[src/rtl/glb_job_sequencer.sv]
// Host-side job sequencer for the accelerator top: streams words into GLB, programs the control
// registers, waits for done, releases GLB and streams an opsum region back out.
module glb_job_sequencer #(
  parameter int unsigned ADDR_W  = 32,
  parameter int unsigned CNT_W   = 16,
  parameter int unsigned RD_LAT  = 1,
  parameter int unsigned TIMEOUT = 2**20
) (
  input  logic              clk,
  input  logic              rst,
  input  logic              start,
  input  logic [31:0]       job_mapping,
  input  logic [31:0]       job_shape1,
  input  logic [31:0]       job_shape2,
  input  logic              job_bias_sel,
  input  logic [31:0]       job_op_config,
  input  logic [CNT_W-1:0]  job_load_words,
  input  logic [ADDR_W-1:0] job_rd_base,
  input  logic [CNT_W-1:0]  job_rd_words,
  input  logic              in_valid,
  output logic              in_ready,
  input  logic [31:0]       in_data,
  output logic              out_valid,
  input  logic              out_ready,
  output logic [31:0]       out_data,
  output logic              ctrl_reg_w_en,
  output logic [2:0]        ctrl_reg_wsel,
  output logic [31:0]       ctrl_reg_wdata,
  output logic [3:0]        dram_w_en,
  output logic [ADDR_W-1:0] dram_w_addr,
  output logic [31:0]       dram_w_data,
  output logic [3:0]        dram_r_en,
  output logic [ADDR_W-1:0] dram_r_addr,
  input  logic [31:0]       dram_r_data,
  input  logic              acc_done,
  output logic              busy,
  output logic              job_done,
  output logic              err_timeout
);

  localparam int unsigned TO_W = $clog2(TIMEOUT + 1);

  typedef enum logic [2:0] {
    S_IDLE, S_LOAD, S_CFG, S_RUN, S_REL, S_READ
  } state_t;

  state_t              state;
  logic [31:0]         mapping_q, shape1_q, shape2_q, op_config_q;
  logic                bias_sel_q;
  logic [CNT_W-1:0]    load_words_q, rd_words_q;
  logic [ADDR_W-1:0]   rd_base_q;
  logic [CNT_W-1:0]    load_cnt, issued, delivered;
  logic [ADDR_W-1:0]   wr_addr_next, rd_addr_next;
  logic [2:0]          cfg_idx;
  logic [TO_W-1:0]     run_cnt;
  logic [1:0]          inflight, fifo_cnt;
  logic [31:0]         fifo_second;
  logic [RD_LAT-1:0]   rd_pipe;

  logic        pop, push, issue;
  logic [1:0]  cnt_n;
  logic [31:0] head_n, second_n, cfg_wdata;

  // Two-entry output FIFO: out_data is the head slot, fifo_second the tail slot.
  always_comb begin
    pop      = out_valid & out_ready;
    push     = rd_pipe[RD_LAT-1];
    head_n   = out_data;
    second_n = fifo_second;
    cnt_n    = fifo_cnt;
    case ({push, pop})
      2'b10: begin
        if (fifo_cnt == 2'd0) head_n = dram_r_data;
        else                  second_n = dram_r_data;
        cnt_n = 2'(fifo_cnt + 2'd1);
      end
      2'b01: begin
        head_n = fifo_second;
        cnt_n  = 2'(fifo_cnt - 2'd1);
      end
      2'b11: begin
        if (fifo_cnt == 2'd1) head_n = dram_r_data;
        else begin
          head_n   = fifo_second;
          second_n = dram_r_data;
        end
      end
      default: ;
    endcase
    // A word popped this cycle frees its slot in time for a new issue.
    issue = (state == S_READ) && (issued != rd_words_q) &&
            ((3'(fifo_cnt) + 3'(inflight) - 3'(pop)) < 3'd2);
  end

  always_comb begin
    cfg_wdata = op_config_q;
    case (cfg_idx)
      3'd0:    cfg_wdata = mapping_q;
      3'd1:    cfg_wdata = shape1_q;
      3'd2:    cfg_wdata = shape2_q;
      3'd3:    cfg_wdata = {31'd0, bias_sel_q};
      default: cfg_wdata = op_config_q;
    endcase
  end

  always_ff @(posedge clk or posedge rst) begin
    if (rst) begin
      state          <= S_IDLE;
      mapping_q      <= '0;
      shape1_q       <= '0;
      shape2_q       <= '0;
      op_config_q    <= '0;
      bias_sel_q     <= 1'b0;
      load_words_q   <= '0;
      rd_words_q     <= '0;
      rd_base_q      <= '0;
      load_cnt       <= '0;
      issued         <= '0;
      delivered      <= '0;
      wr_addr_next   <= '0;
      rd_addr_next   <= '0;
      cfg_idx        <= '0;
      run_cnt        <= '0;
      inflight       <= '0;
      fifo_cnt       <= '0;
      fifo_second    <= '0;
      rd_pipe        <= '0;
      in_ready       <= 1'b0;
      out_valid      <= 1'b0;
      out_data       <= '0;
      ctrl_reg_w_en  <= 1'b0;
      ctrl_reg_wsel  <= '0;
      ctrl_reg_wdata <= '0;
      dram_w_en      <= '0;
      dram_w_addr    <= '0;
      dram_w_data    <= '0;
      dram_r_en      <= '0;
      dram_r_addr    <= '0;
      busy           <= 1'b0;
      job_done       <= 1'b0;
      err_timeout    <= 1'b0;
    end else begin
      ctrl_reg_w_en <= 1'b0;
      dram_w_en     <= 4'h0;
      dram_r_en     <= 4'h0;
      job_done      <= 1'b0;
      out_data      <= head_n;
      fifo_second   <= second_n;
      fifo_cnt      <= cnt_n;
      out_valid     <= (cnt_n != 2'd0);
      rd_pipe       <= RD_LAT'({rd_pipe, dram_r_en[0]});
      inflight      <= 2'(inflight + {1'b0, issue} - {1'b0, push});

      case (state)
        S_IDLE: begin
          if (start) begin
            mapping_q    <= job_mapping;
            shape1_q     <= job_shape1;
            shape2_q     <= job_shape2;
            bias_sel_q   <= job_bias_sel;
            op_config_q  <= job_op_config;
            load_words_q <= job_load_words;
            rd_base_q    <= job_rd_base;
            rd_words_q   <= job_rd_words;
            load_cnt     <= '0;
            wr_addr_next <= '0;
            cfg_idx      <= '0;
            busy         <= 1'b1;
            err_timeout  <= 1'b0;
            if (job_load_words != '0) begin
              in_ready <= 1'b1;
              state    <= S_LOAD;
            end else begin
              state    <= S_CFG;
            end
          end
        end

        S_LOAD: begin
          if (in_valid && in_ready) begin
            dram_w_en    <= 4'hF;
            dram_w_addr  <= wr_addr_next;
            dram_w_data  <= in_data;
            wr_addr_next <= ADDR_W'(wr_addr_next + ADDR_W'(4));
            load_cnt     <= CNT_W'(load_cnt + CNT_W'(1));
            if (CNT_W'(load_cnt + CNT_W'(1)) == load_words_q) begin
              in_ready <= 1'b0;
              state    <= S_CFG;
            end
          end
        end

        // op_config goes last so the accelerator starts only on a fully programmed job.
        S_CFG: begin
          ctrl_reg_w_en  <= 1'b1;
          ctrl_reg_wsel  <= cfg_idx;
          ctrl_reg_wdata <= cfg_wdata;
          cfg_idx        <= 3'(cfg_idx + 3'd1);
          if (cfg_idx == 3'd4) begin
            run_cnt <= '0;
            state   <= S_RUN;
          end
        end

        S_RUN: begin
          if (acc_done) begin
            state <= S_REL;
          end else if (run_cnt == TO_W'(TIMEOUT - 1)) begin
            err_timeout <= 1'b1;
            state       <= S_REL;
          end else begin
            run_cnt <= TO_W'(run_cnt + TO_W'(1));
          end
        end

        S_REL: begin
          ctrl_reg_w_en  <= 1'b1;
          ctrl_reg_wsel  <= 3'd4;
          ctrl_reg_wdata <= '0;
          issued         <= '0;
          delivered      <= '0;
          rd_addr_next   <= rd_base_q;
          state          <= S_READ;
        end

        S_READ: begin
          if (issue) begin
            dram_r_en    <= 4'hF;
            dram_r_addr  <= rd_addr_next;
            rd_addr_next <= ADDR_W'(rd_addr_next + ADDR_W'(4));
            issued       <= CNT_W'(issued + CNT_W'(1));
          end
          if (pop) delivered <= CNT_W'(delivered + CNT_W'(1));
          if ((rd_words_q == '0) ||
              (pop && (CNT_W'(delivered + CNT_W'(1)) == rd_words_q))) begin
            job_done <= 1'b1;
            busy     <= 1'b0;
            state    <= S_IDLE;
          end
        end

        default: state <= S_IDLE;
      endcase
    end
  end

endmodule

[config.mk]
export PLATFORM = ihp-sg13g2
export DESIGN_NAME = glb_job_sequencer
export DESIGN_NICKNAME = d
export VERILOG_FILES = /design/src/rtl/glb_job_sequencer.sv
export SDC_FILE = /design/constraint.sdc
export NUM_CORES = 1
export LEC_CHECK = 0
export ABC_AREA = 1
export BUFFER_PORTS_ARGS = -buffer_cell sg13g2_buf_4
export CAP_MARGIN = 0
export CORE_MARGIN = 20
export CORE_UTILIZATION = 55
export CTS_CLUSTER_DIAMETER = 200
export DETAILED_ROUTE_END_ITERATION = 10
export PLACE_DENSITY = 0.83
export SYNTH_ARGS = -nofsm -noshare
export SYNTH_HDL_FRONTEND = slang
export SYNTH_SLANG_ARGS = --single-unit
[constraint.sdc]
create_clock -name clk -period 13.85 [get_ports clk]
set_input_delay 2.77 -clock clk [delete_from_list [all_inputs] [get_ports clk]]
set_output_delay 2.77 -clock clk [all_outputs]
set_load 0.01 [all_outputs]
======== After elaboration in Yosys (flattened, before gate mapping) ========
Cells that the tools add are included.
cells by class
  reductions and logical operators ........ 35
  $add $sub $neg .......................... 13
  bitwise operators ....................... 1
  muxes and demuxes ....................... 56
  equal/unequal tests ..................... 32
  $lt $le $gt $ge ......................... 1
operators with widths
  cell                     number
  $pmux W32 S2             4
  $mux W32                 7
  $pmux W32 S4             1
  $pmux W16 S2             3
  $pmux W32 S3             1
  $add A32 B3 Y32 const B  2
  $mux W16                 4
  $mux W21                 3
  $add A16 B1 Y16 const B  3
  $pmux W21 S2             1
  $eq A16 B16 Y1           2
  $ne A2 B2 Y1 const B     13
  $mux W3                  8
  $add A21 B1 Y21 const B  1
  $eq A21 B20 Y1 const B   1
  $pmux W3 S6              1
  $reduce_bool A2 Y1       9
  $logic_not A16 Y1        1
  $mux W4                  4
  $ne A16 B16 Y1           1
  $reduce_bool A16 Y1      1
  $reduce_and A2 Y1        7
  $eq A3 B2 Y1 const B     4
  $mux W1                  12
  other kinds (29)         44
storage, ports and cells
  output and inout bits ................... 177
  register bits after elaboration ......... 546
  input port bits ......................... 263

======== Depth between registers and ports, before layout ========
Gate-level depths: netlist of run 1.
  depth in word-level cells ............... 6
  depth in mapped cells ................... 22
  gate-level depth less buffers ........... 20

======== Worst setup path before layout of run 1 ========
Ideal clock, no wire load.
  kind .................................... input to register
  start point ............................. input port out_ready
  end point ............................... register issued[13]
  cell stages on the path ................. 19
  library setup time ...................... 119 ps
  buffers on the path ..................... 2
  path slack .............................. 9495 ps
  arrival ................................. 4236 ps
  path through ............................ nand2_1 > inv_1 > nand2_1 > nand2_1 > inv_1 > o21ai_1 > a22oi_1 > nor3_1 > nand2_1 > buf_2 > inv_4 > nor2_1 > buf_2 > inv_1 > nand3_1 > nand3b_1 > nor2b_1 > nand2_1 > nor2b_1
on the way
  cells in the longest elaborated chain, start to end .. 6
RTL lines
  element                      line  source
  start, declared              24    input logic out_ready,
  $and A1 B1 Y1                66    pop = out_valid & out_ready;
  $sub A3 B1 Y3                92    ((3'(fifo_cnt) + 3'(inflight) - 3'(pop)) < 3'd2);
  $lt A3 B2 Y1                 92
  $logic_and A1 B1 Y1          91    issue = (state == S_READ) && (issued != rd_words_q) &&
  $ne A2 B2 Y1 (no line)       n/a
  $reduce_and A2 Y1 (no line)  n/a
  end signal, assigned         231   issued <= CNT_W'(issued + CNT_W'(1));
  end, declared                52    logic [CNT_W-1:0] load_cnt, issued, delivered;
No other way between the ends.
A chain may end at the register's enable or synchronous reset.

======== Final worst setup path of run 1 ========
  start point ............................. input port out_ready
  end point ............................... register rd_addr_next[25]
on the way
  cells in the longest elaborated chain, start to end .. 6
RTL lines
  element                      line  source
  $and A1 B1 Y1                66
  $sub A3 B1 Y3                92
  $lt A3 B2 Y1                 92
  $logic_and A1 B1 Y1          91
  $ne A2 B2 Y1 (no line)       n/a
  $reduce_and A2 Y1 (no line)  n/a
  end signal, assigned         222   rd_addr_next <= rd_base_q;
  end signal, assigned         230   rd_addr_next <= ADDR_W'(rd_addr_next + ADDR_W'(4));
  end, declared                53    logic [ADDR_W-1:0] wr_addr_next, rd_addr_next;
No other way between the ends.

==> impl_metrics.csv, run 1 <==
group,metric,value,unit
floorplan,die-area,103000,um2
synth,ys_seq_elements,536,
clocking,cts_made_buffers,84,
global_routing,antenna_found_initial,0,
route,drc_errors,0,
global_routing,grt_max_degree,17,
worst_setup_path,start_kind,"input port",
sta,grt_setup_unrepaired,"no",
worst_setup_path,max_stage_delay,0.29,ns
floorplan,chipHeight,321,um
synth,yosys_warnings,1,
worst_setup_path,critPathLaunch,"out_ready",
place,placedInstanceArea,49900,um2
worst_setup_path,crit_chain,"buf_4, nand2_1, inv_1, nand2_1, nand2_1, inv_1, o21ai_1, and2_1, nor3_1, nand2_1, inv_4, nor2_1, buf_1, buf_1, buf_1, a22oi_1, o21ai_1",
clocking,tritoncts,"done",
synth,ys_seq_area_frac,0.603,
floorplan,coreArea,77500,um2
clocking,cts-root-buf,"buf_16",
worst_setup_path,cp_max_fo,8,
route,ant_nets,0,
finish,drive_gt1_frac,0.198,
finish,nets,3115,
synth,synth_compound_area_frac,0.109,
place,place.gp.congestion,0.612,
worst_hold_path,hp-start,"run_cnt[20]$_DFFE_PP0P_",
global_routing,grt_pass1_vias,19100,
global_routing,grt_pass1_wl,141000,um
route,drt_wl_total,92000,um
route,vias,18300,
sta,timing.fmax,210,MHz
worst_setup_path,r2r_start,"rd_addr_next[3]$_DFFE_PP0P_",
clocking,cts_hold_buf,0,
sta,fin_tns_setup,0,ns
synth,synth.distinct_cells,35,
route,dr.pass1.iters,5,
synth,synth-xor-area-share,0.0227,
worst_setup_path,crit_slowest_cell,"nor2_1",
synth,synthCells,2285,
finish,final_core_util,0.701,
finish,diodes,0,
outcome,violations,"max-fanout violations",
place,place_ws,8.83,ns
sta,fin_crit_sh,0.344,
place,port_buffers,437,
route,wl_per_cell,32.1,um
place,hpwl,72900,um
clocking,clockBufferDepth,3,
clocking,path_clk_slew,0.02,ns
global_routing,grt_usage,0.115,
job,drv_cap,0,
clocking,cts_max_level,4,
sta,drv_fanout,1,
sta,layout_min_cycle_time,4.76,ns
global_routing,grt_overflow,0,
outcome,status,"finished, violations left",
sta,tightest_slew,0.657,ns
sta,maxSlewHeadroom,0.738,
sta,hold_viol,0,
sta,setup_viol,0,
route,drtIter0Drc,989,
power,vdd_drop_max,1.81,mV
synth,yosys.area_share.simple,0.111,
sta,setup_slack,9.09,ns
worst_setup_path,cp.required,14.03,ns
synth,yosys-mux-area-fraction,0.0900,
finish,final_cell_mix,"dfrbpq_1 (536), buf_4 (437), nand2_1 (242)",
worst_setup_path,arrival,4.95,ns
clocking,cts_resized,0,
synth,synth_comb_area_leader,"simple AND/OR/NAND/NOR gates",
sta,finalClockSkew,0.00706,ns
floorplan,io_pins,440,
worst_setup_path,cp-end-kind,"flip-flop",
clocking,clkSinkCount,536,
clocking,clock_latency,0.32,ns
worst_hold_path,hp-class,"reg2reg",
floorplan,taps,0,
route,routed_via_density,6.38,
synth,synth_area,43500,um2
finish,final_common_cell,"dfrbpq_1",
floorplan,start_util,0.562,
sta,report.final.slew_viol_count,0,
sta,holdWs,0.282,ns
power,p_leak,1950,nW
worst_setup_path,timing.critical_path.mode_cell,"nand2_1",
power,pwr_density_cell,109,nW/um2
worst_hold_path,min_path_cells,2,
synth,synth_area_per_cell,19.1,um2
clocking,cts_setup_buffers,0,
finish,area_growth,24.7,%
finish,fin_area,54300,um2
worst_setup_path,reg2reg_depth,14,
floorplan,core.rowCount,73,
floorplan,die_w,321,um
worst_setup_path,critPathKind,"in2reg",
## layer usage
layer | track usage | routed length [um] | share of wire
Metal5 | 0 | 14 | 0.00015
Metal4 | 0.00290 | 2420 | 0.026
Metal3 | 0.188 | 42600 | 0.46
Metal2 | 0.277 | 46900 | 0.51
## Yosys cell counts, drive strengths merged
cell type,n,area [um2]
tielo,1,7.26
nor2,150,1100
o21ai,182,1650
buf,177,1580
or3,1,12.7
a21oi,133,1210
or4,1,14.5
nand3b,6,76.2
a22oi,131,1420
and3,2,25.4
inv,218,1200
xor2,13,189
a21o,34,432
nand3,74,671
nand4,19,207
a221oi,2,29.0
nand2b,14,127
and2,5,45.4
dfrbpq,536,26300
nor3,46,497
nand2,249,1830
mux2,216,3920
nor4,12,152
nor2b,8,72.6
xnor2,55,798
## registers in the layout, summed over array words and instances, names as in the netlist, 3 cells and up
signal	flops
shape2_q	32
delivered	16
ctrl_reg_wdata	32
wr_addr_next	30
rd_words_q	16
mapping_q	32
state	3
rd_base_q	32
issued	16
fifo_second	32
rd_addr_next	32
out_data	32
dram_r_addr	32
dram_w_data	32
load_cnt	16
run_cnt	21
dram_w_addr	30
shape1_q	32
op_config_q	32
ctrl_reg_wsel	3
load_words_q	16
cfg_idx	3
## worst paths after layout
check | end | slack, ns
max in group asynchronous | wr_addr_next[26]$_DFFE_PP0P_ | 9.17
min in group asynchronous | shape2_q[29]$_DFFE_PP0P_ | 2.79
max | rd_addr_next[25]$_DFFE_PP0P_ | 9.09
min reg2reg | run_cnt[20]$_DFFE_PP0P_ | 0.28
min | run_cnt[20]$_DFFE_PP0P_ | 0.28
max reg2reg | rd_addr_next[31]$_DFFE_PP0P_ | 10.79
## through the flow
step                power, mW  std cells
global route             6.16       2863
detailed placement       4.45       2766
CTS                      5.95       2863
finish                   5.94       2863
floorplan                3.99       2286
global placement         4.39       2766
## report_power, final
group / internal [mW] / switching (mW)
logic: 0.645 / 0.612
clock network: 1.02 / 0.471
registers: 2.93 / 0.259
total: 4.59 / 1.34
## cell type report
cell class	count	area, um2
sequential	536	26300
multi-input combinational	1353	14500
clock buffer	97	4400
timing repair buffer	657	7940
inverter	218	1200
fill	3178	23200
tie	2	14.5
## logic make-up (layout without fill, tap and decap cells)
group                     Yosys count  count (layout)
AOI/OAI and AO/OA                 482             482
xor gates and xnor gates           68              68
buffers and inverters             395             972
DFF                               536             536
muxes                             216             216
other                               1               2
and+or+nand+nor                   587             587
## critical path: cells and delay by family
family,cells,cell delay [ns]
compound gates,3,0.29
simple gates,7,0.95
buf+inv,7,0.92
No activity file was read; power rests on OpenSTA's default activity.
==> run 2, diff against run 1 <==
- CORE_UTILIZATION: 55 -> 51
- PLACE_DENSITY: 0.83 -> 0.81
- clock period: 13.85 -> 4.1 ns (I/O delays scaled with it)
==> run 2 against run 1 <==
  * Non-clock buffer count grew 10
  * Sequential share of layout area shrank 0.069 points
  * Critical path depth shrank 3
  * The flow still finishes with violations (max-fanout violations)
  * Hold slack lost 0.00090 ns
  * Clock-buffer cell count is the same
  * Critical endpoint is now rd_addr_next[31]$_DFFE_PP0P_
  * Total power grew to 3.4 times the previous value
==> impl_metrics.csv, run 2 (same netlist as run 1, synthesis figures left out) <==
group,metric,value,unit
global_routing,grt_usage,0.108,
floorplan,coreArea,83800,um2
worst_hold_path,hp-class,"reg2reg",
worst_setup_path,cp_max_fo,5,
sta,fin_tns_setup,0,ns
sta,maxSlewHeadroom,0.758,
sta,holdWs,0.281,ns
global_routing,grt_pass1_vias,19400,
global_routing,grt_overflow,0,
route,drtIter0Drc,848,
sta,report.final.slew_viol_count,0,
sta,hold_viol,0,
sta,timing.fmax,351,MHz
clocking,clock_latency,0.33,ns
sta,finalClockSkew,0.0101,ns
route,drc_errors,0,
clocking,cts_hold_buf,0,
clocking,cts_setup_buffers,0,
worst_setup_path,cp.required,4.31,ns
finish,diodes,0,
outcome,violations,"max-fanout violations",
floorplan,core.rowCount,76,
power,p_leak,2330,nW
worst_setup_path,critPathLaunch,"rd_addr_next[2]$_DFFE_PP0P_",
finish,area_growth,24.9,%
sta,layout_min_cycle_time,2.85,ns
finish,final_common_cell,"dfrbpq_1",
clocking,clockBufferDepth,3,
global_routing,grt_max_degree,17,
route,ant_nets,0,
place,place.gp.congestion,0.617,
sta,grt_setup_unrepaired,"no",
worst_hold_path,hp-start,"run_cnt[20]$_DFFE_PP0P_",
route,dr.pass1.iters,4,
global_routing,grt_pass1_wl,142000,um
floorplan,die-area,110000,um2
finish,final_cell_mix,"dfrbpq_1 (536), buf_4 (437), nand2_1 (242)",
clocking,tritoncts,"done",
place,port_buffers,437,
sta,setup_viol,0,
worst_setup_path,reg2reg_depth,14,
global_routing,antenna_found_initial,0,
worst_hold_path,min_path_cells,2,
finish,nets,3125,
finish,drive_gt1_frac,0.197,
route,drt_wl_total,92500,um
job,drv_cap,0,
clocking,clkSinkCount,536,
clocking,cts_made_buffers,84,
clocking,cts_resized,0,
power,vdd_drop_max,10.9,mV
clocking,cts-root-buf,"buf_16",
worst_setup_path,arrival,3.06,ns
worst_setup_path,start_kind,"flip-flop",
power,pwr_density_cell,369,nW/um2
sta,fin_crit_sh,0.695,
route,vias,18200,
floorplan,io_pins,440,
clocking,path_clk_slew,0.03,ns
outcome,status,"finished, violations left",
floorplan,die_w,332,um
worst_setup_path,cp-end-kind,"flip-flop",
worst_setup_path,r2r_start,"rd_addr_next[2]$_DFFE_PP0P_",
worst_setup_path,critPathKind,"reg2reg",
power,power,20.1,mW
worst_setup_path,r2r_setup_slack,1.25,ns
place,hpwl,73500,um
route,wl_per_cell,32.2,um
floorplan,start_util,0.519,
floorplan,chipHeight,332,um
clocking,cts_max_level,4,
route,routed_via_density,6.35,
sta,tightest_slew,0.608,ns
floorplan,taps,0,
sta,drv_fanout,1,
-- run 2: cell count changes in the layout (fill, tap and decap cells not counted), sizes merged --
cell,before,now
buf,754,764
-- run 2: worst max-delay path, stage by stage, from the launching register on --
cell and delay (ns):
dfrbpq_1 0.22, nand2_2 0.09, nor3_2 0.18, nand4_1 0.28
nor3_2 0.17, nand4_1 0.32, nor3_2 0.22, nand4_1 0.35
nor3_2 0.25, nand3_1 0.26, nor3_2 0.16, nand2_2 0.08
nand2_2 0.03, nand3_1 0.08, nand2_2 0.04
-- run 2: where the power goes --
group	switching (mW)	internal, mW
registers	0.882	9.91
logic	2.05	2.18
clock network	1.61	3.43
-- run 2: worst paths after layout --
| check | end |
|---|---|
| max in group asynchronous | rd_words_q[2]$_DFFE_PP0P_ |
| min in group asynchronous | op_config_q[22]$_DFFE_PP0P_ |
| hold reg to reg | run_cnt[20]$_DFFE_PP0P_ |
| setup reg to reg | rd_addr_next[31]$_DFFE_PP0P_ |
| hold / removal | run_cnt[20]$_DFFE_PP0P_ |
| setup / recovery | rd_addr_next[31]$_DFFE_PP0P_ |
-- run 2: layer usage --
metal	wire, um	vias up	GRT usage
Metal1	-	9289	-
Metal2	47700	8579	0.258
Metal3	42700	376	0.179
Metal4	2080	2	0.000881
Metal5	16	-	0
-- run 2: final cells by class --
class / count / area [um2]
Inverter: 218 / 1210
Tie cell: 2 / 14.5
Timing Repair Buffer: 667 / 8010
Fill cell: 3723 / 29500
Clock buffer: 97 / 4400
Multi-Input combinational cell: 1353 / 14500
Sequential cell: 536 / 26300
-- run 2: per-stage QoR --
step | utilization | std cells | worst slack (ns) | area (um2)
after global routing | 0.649 | 2873 | 1.02 | 54400
after CTS | 0.649 | 2873 | 1.30 | 54400
final | 0.649 | 2873 | 1.25 | 54400
after global placement | 0.596 | 2776 | 1.23 | 50000
after floorplan | - | 2286 | 0.776 | 43500
after detailed placement | 0.596 | 2776 | 1.11 | 50000
==> run 3, diff against run 2 <==
- clock period: 4.1 -> 2.6 ns (I/O delays scaled with it)
==> run 3 against run 2 <==
  * The flow still finishes with violations (max-fanout violations)
  * Clock power grew 57%
  * Maximum frequency grew 16%
  * Total power grew 58%
  * Die area is the same
  * Register-to-register slack lost 1.1 ns
  * Setup slack lost 1.1 ns
  * Sequential share of layout area shrank 0.29 points
  * Critical endpoint unchanged
  * Largest cell class unchanged
  * Largest power group unchanged
==> impl_metrics.csv, run 3 (same netlist as run 1, synthesis figures left out) <==
group,metric,value,unit
outcome,status,"finished, violations left",
outcome,violations,"max-fanout violations",
place,place.gp.congestion,0.612,
clocking,path_clk_slew,0.02,ns
floorplan,core.rowCount,76,
clocking,cts_made_buffers,84,
floorplan,die_w,332,um
sta,layout_min_cycle_time,2.46,ns
finish,area_growth,25.7,%
floorplan,io_pins,440,
finish,drive_gt1_frac,0.200,
sta,finalClockSkew,0.00710,ns
route,routed_via_density,6.40,
clocking,cts_max_level,4,
worst_hold_path,min_path_cells,2,
route,drt_wl_total,94500,um
global_routing,antenna_found_initial,0,
sta,maxSlewHeadroom,0.760,
place,port_buffers,437,
worst_setup_path,worst-path-buf-inv,1,
power,cellInternalPower,24.5,mW
worst_setup_path,crit_chain,"nand2_2, nor3_2, nand4_1, nor3_2, nand4_1, nor3_2, nand4_1, nor3_2, nand3_1, buf_2, nor3_2, nand2_2, nand2_2, nand3_1, nand2_2",
worst_setup_path,critPathKind,"reg2reg",
clocking,clkSinkCount,536,
place,dp.cells,2794,
worst_setup_path,critical_path_depth,15,
floorplan,coreArea,83800,um2
sta,fin_crit_sh,0.945,
worst_setup_path,start_kind,"flip-flop",
global_routing,grt_pass1_vias,19400,
job,drv_cap,0,
finish,final_common_cell,"dfrbpq_1",
sta,tightest_slew,0.603,ns
route,vias,18600,
worst_setup_path,arrival,2.66,ns
power,pwr_density_cell,580,nW/um2
sta,fin_tns_setup,0,ns
worst_setup_path,timing.critical_path.mode_cell,"nor3_2",
route,wl_per_cell,32.5,um
power,p_sw,7.20,mW
worst_setup_path,cp_max_fo,5,
worst_setup_path,cp_top_family,"simple AND/OR/NAND/NOR gates",
sta,report.final.slew_viol_count,0,
route,dr.pass1.iters,4,
sta,timing.fmax,407,MHz
finish,stdcell_count,2908,
floorplan,taps,0,
floorplan,start_util,0.519,
route,drtIter0Drc,946,
worst_setup_path,max_stage_delay,0.24,ns
finish,diodes,0,
power,p_clk_frac,0.250,
global_routing,grt_usage,0.109,
worst_setup_path,cp-end-kind,"flip-flop",
power,vdd_drop_max,10.1,mV
global_routing,grt_overflow,0,
floorplan,die-area,110000,um2
finish,nets,3160,
finish,final_core_util,0.653,
power,seq_power_share,0.537,
worst_setup_path,cp.required,2.80,ns
worst_setup_path,crit_slowest_cell,"nand4_1",
clocking,clockBufferDepth,3,
global_routing,grt_max_degree,17,
finish,fillers,3674,
worst_hold_path,hp-class,"reg2reg",
clocking,tritoncts,"done",
worst_setup_path,reg2reg_depth,15,
power,combPwrFrac,0.213,
global_routing,grt_pass1_wl,143000,um
sta,hold_viol,0,
finish,final_cell_mix,"dfrbpq_1 (536), buf_4 (438), buf_1 (252)",
route,ant_nets,0,
floorplan,chipHeight,332,um
route,drc_errors,0,
clocking,clock_latency,0.32,ns
sta,holdWs,0.277,ns
power,power,31.7,mW
sta,drv_fanout,1,
clocking,cts-root-buf,"buf_16",
place,hpwl,74400,um
power,p_leak,2320,nW
sta,setup_viol,0,
power,p_sw_frac,0.227,
## run 3: changes by cell type in the layout (fill, tap and decap cells not counted)
cell / before / now
buf_1: 230 / 252
buf_2: 0 / 10
buf_8: 0 / 2
buf_4: 437 / 438
inv_4: 2 / 1
inv_8: 0 / 1
nand2_1: 242 / 241
nand2_2: 7 / 8
nor2_1: 146 / 145
nor2_2: 4 / 5
## run 3: worst register-to-register path, delay by kind of cell (launching register included)
kind | cells | stage delay [ns]
AND/OR/NAND/NOR | 14 | 1.98
flip-flops | 1 | 0.23
buffers and inverters | 1 | 0.13
## run 3: final timing paths
path                                              from                           end  slack [ns]
max in group asynchronous                          rst   dram_r_addr[15]$_DFFE_PP0P_        1.34
setup reg to reg           rd_addr_next[3]$_DFFE_PP0P_  rd_addr_next[31]$_DFFE_PP0P_        0.14
hold reg to reg                run_cnt[20]$_DFFE_PP0P_       run_cnt[20]$_DFFE_PP0P_        0.28
min in group asynchronous                          rst      shape2_q[16]$_DFFE_PP0P_        0.58
setup / recovery           rd_addr_next[3]$_DFFE_PP0P_  rd_addr_next[31]$_DFFE_PP0P_        0.14
hold / removal                 run_cnt[20]$_DFFE_PP0P_       run_cnt[20]$_DFFE_PP0P_        0.28
## run 3: repair_timing
item	in CTS	in global routing
endpoints found under the setup margin	0	27
gates resized for setup	0	2
hold buffers	0	0
setup buffers	0	17
## run 3: power groups by stage
stage	sequential, mW	combinational [mW]	clock [mW]
2_1_floorplan	16.7	4.19	0
3_3_place_gp	17.0	6.46	0
3_5_place_dp	17.1	6.69	0
4_1_cts	17.0	6.78	7.97
5_1_grt	17.3	7.38	8.26
6_report	17.0	6.77	7.93
## run 3: metrics by stage
step,setup slack [ns],instance area (um2)
final,0.143,54700
after global routing,-0.0217,54700
after CTS,0.0255,54600
after detailed placement,0.0373,50200
after global placement,0.173,50200
after floorplan,0.495,43600
## run 3: cell type report
class	count	area, um2	share of cell area
Tie cell	2	14.5	0.000265
Timing Repair Buffer	702	8320	0.152
Inverter	218	1220	0.0223
Multi-Input combinational cell	1353	14500	0.265
Clock buffer	97	4400	0.0804
Sequential cell	536	26300	0.480
## run 3: routing by layer
layer,routed length (um),share of wire,global-route usage,up-vias
Metal5,41,0.00043,0,-
Metal1,-,-,-,9359
Metal2,48900,0.52,0.262,8864
Metal3,43500,0.46,0.180,389
Metal4,1990,0.021,0.000230,4
